===== config.mk =====
export PLATFORM = asap7
export DESIGN_NAME = vm2002_change_dispenser
export DESIGN_NICKNAME = d
export VERILOG_FILES = /design/src/rtl/vm2002_pkg.sv /design/src/rtl/vm2002_coin_inventory.sv /design/src/rtl/vm2002_change_dispenser.sv
export SDC_FILE = /design/constraint.sdc
export NUM_CORES = 1
export LEC_CHECK = 0
export BUFFER_PORTS_ARGS = -buffer_cell BUFx2_ASAP7_75t_R
export CORE_MARGIN = 1
export CORE_UTILIZATION = 62
export CORNER = BC
export DETAILED_ROUTE_END_ITERATION = 6
export GPL_TIMING_DRIVEN = 0
export HOLD_SLACK_MARGIN = 2.0
export PLACE_DENSITY = 0.81
export SLEW_MARGIN = 30
export SYNTH_ARGS = -nofsm -noshare
export SYNTH_HDL_FRONTEND = slang
export SYNTH_SLANG_ARGS = --single-unit

===== constraint.sdc =====
# times in ps, capacitances in fF
create_clock -name clk -period 410 [get_ports clk]
set_clock_uncertainty 5 [all_clocks]
set_input_delay 41 -clock clk [delete_from_list [all_inputs] [get_ports clk]]
set_output_delay 41 -clock clk [all_outputs]
set_load 0.5 [all_outputs]

===== src/rtl/vm2002_pkg.sv =====
// Shared types for the vm2002 vending controller: coin denominations, their
// values in cents and the change-dispenser FSM states.
package vm2002_pkg;

  typedef enum logic [1:0] {
    NICKEL  = 2'd0,
    DIME    = 2'd1,
    QUARTER = 2'd2,
    DOLLAR  = 2'd3
  } coin_t;

  localparam int unsigned COIN_VAL_W = 7;

  localparam logic [COIN_VAL_W-1:0] NICKEL_CENTS  = 7'd5;
  localparam logic [COIN_VAL_W-1:0] DIME_CENTS    = 7'd10;
  localparam logic [COIN_VAL_W-1:0] QUARTER_CENTS = 7'd25;
  localparam logic [COIN_VAL_W-1:0] DOLLAR_CENTS  = 7'd100;

  typedef enum logic [2:0] {
    IDLE  = 3'd0,
    PICK  = 3'd1,
    ISSUE = 3'd2,
    FIN   = 3'd3,
    FAULT = 3'd4
  } change_state_t;

  function automatic logic [COIN_VAL_W-1:0] coin_value(input coin_t c);
    logic [COIN_VAL_W-1:0] v;
    case (c)
      NICKEL:  v = NICKEL_CENTS;
      DIME:    v = DIME_CENTS;
      QUARTER: v = QUARTER_CENTS;
      default: v = DOLLAR_CENTS;
    endcase
    return v;
  endfunction

endpackage


===== src/rtl/vm2002_coin_inventory.sv =====
// Per-denomination coin stock for the change dispenser: saturating counters
// with restock and single-coin decrement, plus nonzero flags for selection.
module vm2002_coin_inventory
  import vm2002_pkg::*;
#(
  parameter int unsigned INV_W    = 8,
  parameter int unsigned INIT_INV = 20
) (
  input  logic             clk,
  input  logic             rst,
  input  logic             restock_valid,
  input  coin_t            restock_coin,
  input  logic [INV_W-1:0] restock_cnt,
  input  logic             dec_valid,
  input  coin_t            dec_coin,
  output logic [2:0]       nonzero
);

  logic [INV_W-1:0] cnt   [3];
  logic [INV_W-1:0] cnt_d [3];

  // Restock is added before the decrement so a same-cycle collision yields
  // cnt + restock - 1, with saturation applied to the combined result.
  always_comb begin
    logic [INV_W:0] sum;
    sum   = '0;
    cnt_d = cnt;
    for (int unsigned i = 0; i < 3; i++) begin
      sum = {1'b0, cnt[i]};
      if (restock_valid && restock_coin == coin_t'(i[1:0]))
        sum = sum + {1'b0, restock_cnt};
      if (dec_valid && dec_coin == coin_t'(i[1:0]) && sum != '0)
        sum = sum - {{INV_W{1'b0}}, 1'b1};
      cnt_d[i] = sum[INV_W] ? '1 : sum[INV_W-1:0];
    end
  end

  always_ff @(posedge clk or negedge rst) begin
    if (!rst) begin
      for (int unsigned i = 0; i < 3; i++) cnt[i] <= INV_W'(INIT_INV);
    end else begin
      cnt <= cnt_d;
    end
  end

  always_comb begin
    nonzero = '0;
    for (int unsigned i = 0; i < 3; i++) nonzero[i] = |cnt[i];
  end

endmodule


===== src/rtl/vm2002_change_dispenser.sv =====
// Pays a refund balance out as coins, largest denomination first, to a hopper
// over a valid/ready handshake; flags shortfall and hopper timeout.
module vm2002_change_dispenser
  import vm2002_pkg::*;
#(
  parameter int unsigned BAL_W          = 16,
  parameter int unsigned INV_W          = 8,
  parameter int unsigned INIT_INV       = 20,
  parameter int unsigned HOPPER_TIMEOUT = 255
) (
  input  logic             clk,
  input  logic             rst,
  input  logic             refund_req,
  input  logic [BAL_W-1:0] refund_amt,
  input  logic             restock_valid,
  input  coin_t            restock_coin,
  input  logic [INV_W-1:0] restock_cnt,
  output logic             coin_valid,
  output coin_t            coin_out,
  input  logic             coin_ready,
  output logic             busy,
  output logic             done,
  output logic             short,
  output logic             fault,
  output logic [BAL_W-1:0] remaining
);

  localparam int unsigned WAIT_W = $clog2(HOPPER_TIMEOUT + 1);

  change_state_t    state, state_d;
  logic [BAL_W-1:0] rem_d;
  logic             short_d;
  coin_t            coin_d;
  logic [WAIT_W-1:0] wait_cnt, wait_d;
  logic             dec_valid;
  logic [2:0]       nonzero;
  logic             pick_ok;
  coin_t            pick_coin;

  vm2002_coin_inventory #(
    .INV_W    (INV_W),
    .INIT_INV (INIT_INV)
  ) u_inv (
    .clk           (clk),
    .rst           (rst),
    .restock_valid (restock_valid),
    .restock_coin  (restock_coin),
    .restock_cnt   (restock_cnt),
    .dec_valid     (dec_valid),
    .dec_coin      (coin_out),
    .nonzero       (nonzero)
  );

  // Greedy selection; a coin qualifies only if it fits, so payout never underflows.
  always_comb begin
    pick_ok   = 1'b1;
    pick_coin = NICKEL;
    if (nonzero[QUARTER] && remaining >= BAL_W'(coin_value(QUARTER)))
      pick_coin = QUARTER;
    else if (nonzero[DIME] && remaining >= BAL_W'(coin_value(DIME)))
      pick_coin = DIME;
    else if (nonzero[NICKEL] && remaining >= BAL_W'(coin_value(NICKEL)))
      pick_coin = NICKEL;
    else
      pick_ok = 1'b0;
  end

  always_comb begin
    state_d   = state;
    rem_d     = remaining;
    short_d   = short;
    coin_d    = coin_out;
    wait_d    = wait_cnt;
    dec_valid = 1'b0;
    case (state)
      IDLE: begin
        if (refund_req) begin
          rem_d   = refund_amt;
          short_d = 1'b0;
          state_d = PICK;
        end
      end
      PICK: begin
        wait_d = '0;
        if (remaining == '0) begin
          state_d = FIN;
        end else if (pick_ok) begin
          coin_d  = pick_coin;
          state_d = ISSUE;
        end else begin
          short_d = 1'b1;
          state_d = FIN;
        end
      end
      ISSUE: begin
        if (coin_ready) begin
          rem_d     = remaining - BAL_W'(coin_value(coin_out));
          dec_valid = 1'b1;
          state_d   = PICK;
        end else if (wait_cnt == WAIT_W'(HOPPER_TIMEOUT - 1)) begin
          state_d = FAULT;
        end else begin
          wait_d = wait_cnt + 1'b1;
        end
      end
      FIN:     state_d = IDLE;
      FAULT:   state_d = FAULT;
      default: state_d = IDLE;
    endcase
  end

  always_ff @(posedge clk or negedge rst) begin
    if (!rst) begin
      state     <= IDLE;
      remaining <= '0;
      short     <= 1'b0;
      coin_out  <= NICKEL;
      wait_cnt  <= '0;
    end else begin
      state     <= state_d;
      remaining <= rem_d;
      short     <= short_d;
      coin_out  <= coin_d;
      wait_cnt  <= wait_d;
    end
  end

  assign coin_valid = (state == ISSUE);
  assign busy       = (state != IDLE);
  assign done       = (state == FIN);
  assign fault      = (state == FAULT);

endmodule


== Yosys cells after proc, flatten, opt, wreduce, memory -nomap -nowiden ==
Cells that the tools add are included.
W data, S select, Z words.

* Multiplexer cells: 35
* $add $sub $neg: 8
* Bitwise gates (word level): 1
* Order comparisons: 3
* Reduce and logical (&&, ||, !) cells: 31
* Equal/unequal tests: 16

{| class="wikitable"
|+ Operators by type and width
! cell !! number
|-
| $mux W9 || 6
|-
| $mux W8 || 5
|-
| $mux W16 || 2
|-
| $pmux W16 S2 || 1
|-
| $add A8 B8 Y9 || 3
|-
| $reduce_bool A9 Y1 || 3
|-
| $sub A9 B1 Y9 const B || 3
|-
| $reduce_or A8 Y1 || 3
|-
| $pmux W7 S3 || 1
|-
| $ge A16 B3 Y1 const B || 1
|-
| $ge A16 B4 Y1 const B || 1
|-
| $ge A16 B5 Y1 const B || 1
|-
| $logic_not A16 Y1 || 1
|-
| $pmux W8 S2 || 1
|-
| $sub A16 B7 Y16 || 1
|-
| $mux W7 || 2
|-
| $logic_and A1 B1 Y1 || 12
|-
| $pmux W3 S4 || 1
|-
| $mux W1 || 11
|-
| $ne A2 B2 Y1 const B || 5
|-
| $mux W3 || 3
|-
| $reduce_and A3 Y1 || 3
|-
| $add A8 B1 Y8 const B || 1
|-
| $eq A8 B8 Y1 const B || 1
|-
| other kinds (16) || 22
|}

* Register bits: 54
* Output and inout port bits: 23
* Input port bits: 31

== Logic depth before layout (Yosys ltp) ==
* Depth after elaboration: 8
* Gate-level depth with buffers: 12
* Mapped depth without buffers: 12

== By module ==
From an unflattened synthesis, not the netlist that was laid out.

* Cell total of the unflattened synthesis: 703
* Area, all modules: 86.634 µm²

{| class="wikitable"
|+ By module, submodules not included
! module !! times used !! cells each !! area each (µm²)
|-
| vm2002_coin_inventory || 1 || 424 || 51.876
|-
| vm2002_change_dispenser || 1 || 279 || 34.759
|}

== Least setup slack after synthesis ==
OpenSTA, ideal clock, no wires.

* Kind: reg2reg
* Start point: register u_inv.cnt[8] (netlist name)
* End point: register u_inv.cnt[10] (netlist name)
* Data arrival time: 328.4 ps
* Cell stages (with the launch flop): 13
* Clock period less this slack: 348.0 ps
* Slack: 62.0 ps
* Cells stage by stage: DFFASRHQNx1 > INVx1 > AND2x2 > FAx1 > XNOR2x2 > AND4x1 > XNOR2x2 > AO21x1 > AO221x2 > OR4x2 > OA211x2 > XOR2x2 > OR2x2

{| class="wikitable"
|+ RTL lines
! what !! line !! text
|-
| from (decl) || vm2002_coin_inventory.sv:19 || <nowiki>logic [INV_W-1:0] cnt [3];</nowiki>
|-
| from (signal assigned) || vm2002_coin_inventory.sv:42 || <nowiki>cnt <= cnt_d;</nowiki>
|}

==> impl_metrics.tcl <==
set metrics [dict create \
    yosysTopAreaCell "DFFASRHQNx1" \
    post_cts_resized 0 \
    synth_comb_area_leader "compound AO/OA/AOI/OAI gates" \
    synth_most_common_cell "INVx1" \
    n_antenna_cell 0 \
    drc 0 \
    drtIter0Drc 176 \
    endpoint_kind "flip-flop" \
    syn_inst 708 \
    synthAdderAreaFrac_pct 2.00 \
    hpwl_um 1480 \
    track_usage_pct 12.1 \
    io_buffers 47 \
    slew_viol_final 0 \
    grt_max_degree 55 \
    synthXorXnorAreaFrac_pct 6.84 \
    ys_ff_latch 54 \
    path_clk_slew_ps 25 \
    peakVddDrop_mv 7.62 \
    period_share_pct 90.8 \
    worstMarginPinSlew_ps 195 \
    cts_setup_buffers 0 \
    rsz0062_at_grt "no" \
    grt_pass1_vias 6608 \
    arrival_ps 405 \
    whs_ps 9.16 \
    grt_pass1_wl_um 3070 \
    synth_area_leaders "DFFASRHQNx1 (24%), AO21x1 (5.6%), XNOR2x2 (5.4%)" \
    yosys.cell_types.count 45 \
    die_w_um 13.8 \
    worstSetupPathType "flip-flop to flip-flop" \
    synth-simple-area-share_pct 28.6 \
    wl_um 1910 \
    yosysWarnings 1 \
    wl_per_cell_um 2.10 \
    start_util_pct 63.5 \
    antenna_left 0 \
    async_flop_share_pct 100 \
    core_um2 137 \
    hold_class "input port to flip-flop" \
    grt_remaining_overflow 0 \
    wl_m2_um 676 \
    instances_no_fill 908 \
    fin_nets 856 \
    synth_compound_area_share_pct 31.0 \
    cts_tree "done" \
    cts_buffers 5 \
    gp_congestion 0.592 \
    period_minus_slack_ps 372 \
    n_fill_cell 763 \
    slew_headroom_pct 39.1 \
    critPathLaunchType "flip-flop" \
    wl_m3_um 948 \
    synthFlopType "DFFASRHQNx1" \
    dieArea_um2 191 \
    m4_length_um 232 \
    drt_pass1_iterations 6 \
    tns_ps 0 \
    io_pins 54 \
    die_y_um 13.8 \
    synth_area_um2 86.7 \
    syn_to_final_growth_pct 11.2 \
    synth_top_area_share_pct 23.6 \
    postCtsHoldBufs 6 \
    htree_levels 2 \
    status "finished clean" \
    routed_via_density 7.95 \
    p_leak_nw 54.6 \
    numClockSinks 54 \
    drive_gt1_share_pct 33.8 \
    clk_path_buf_depth 2 \
    setup_ws_ps 37.9 \
    final_hold_viol_count 0 \
    power_mw 1.65 \
    row_count 43 \
    ys_seq_area_share_pct 23.6 \
    insertion_delay_ps 49 \
    placed_area_um2 95.0 \
    final_util_pct 70.6 \
    power_density_mw_per_mm2 17100 \
    dpl_worst_slack_ps 25.5 \
    synthTopCellsByCount "INVx1 (82), AO21x1 (56), DFFASRHQNx1 (54), AND2x2 (51), NAND2x1 (50)" \
    finalSetupViolCount 0 \
    worstPathRequired_ps 443 \
    cap_violations 0 \
    syn_area_per_cell_um2 0.123 \
    path_max_fanout 5 \
    root_buffer "BUFx4" \
    dp.cells 894 \
    vias 7218 \
    final_area_um2 96.5 \
    max_freq_mhz 2690 \
]
-- critical path, cell delays in order, from the launching register on --
cell and delay [ps]:
DFFASRHQNx1 56, INVx1 17, AND2x2 18, FAx1 32, INVx1 15, OR5x1 35
AO21x1 20, AO21x1 21, AO221x2 33, OR4x2 40, OA211x2 28, XOR2x2 25
OR2x2 13
-- metal layers --
metal,GRT usage [%],up-vias,part of all wire (%)
M7,0,-,0
M3,24.6,545,50
M4,2.99,64,12
M6,0,0,0
M1,-,2707,-
M5,2.50,0,2.7
M2,28.7,3902,35
-- layout make-up --
class	count	area, um2	share of cell area [%]
Clock buffer	5	0.510	0.529
Inverter	87	3.91	4.05
Sequential cell	54	20.5	21.2
Clock inverter	3	0.554	0.574
Tie cell	54	2.36	2.45
Multi-Input combinational cell	529	59.4	61.6
Timing Repair Buffer	53	3.86	4.00
Buffer	37	2.90	3.01
Tap cell	86	2.51	2.60
-- power breakdown --
group | total (mW) | switching, mW | internal, mW | leakage [nW]
clock | 0.114 | 0.0766 | 0.0370 | 0.659
sequential | 0.401 | 0.0944 | 0.307 | 6.38
combinational | 1.13 | 0.597 | 0.535 | 47.6
total | 1.65 | 0.768 | 0.879 | 54.6
-- final timing paths --
path,startpoint,end,slack [ps],cells past startpoint
min,refund_amt[14],remaining[14],9,3
max in group asynchronous,rst,u_inv.cnt[20],299,1
min reg2reg,remaining[15],remaining[15],39,1
min in group asynchronous,rst,u_inv.cnt[0],23,1
max reg2reg,u_inv.cnt[8],u_inv.cnt[10],38,12
max,u_inv.cnt[8],u_inv.cnt[10],38,12
-- cell families after synthesis --
group	Yosys count
and+or+nand+nor	269
adders and majority gates	11
other	1
buffers and inverters	124
AOI/OAI and AO/OA	212
DFF	54
xor gates and xnor gates	37
-- registers in the layout, summed over array words and instances, names as in the netlist --
name       count
remaining     16
state          3
u_inv.cnt     24
short          1
wait_cnt       8
coin_out       2
-- placed cells by master, fill, tap and decap left out, types with 6 or more instances in the layout --
cell,instances
XNOR2x2,29
AND2x2,51
AND4x1,17
AO22x1,12
OR5x1,7
AOI21x1,17
OR4x1,17
BUFx2,84
OR3x1,40
TIEHIx1,54
OR2x2,11
INVx1,82
AO31x2,7
XOR2x2,8
AOI211x1,6
AO21x1,56
OAI21x1,18
AO221x1,13
AOI22x1,12
DFFASRHQNx1,54
OA21x2,24
NOR2x1,18
AND3x1,47
NAND2x1,50
OA211x2,15
MAJx2,7
AO211x2,7
Power figures use the tool's default switching activity.
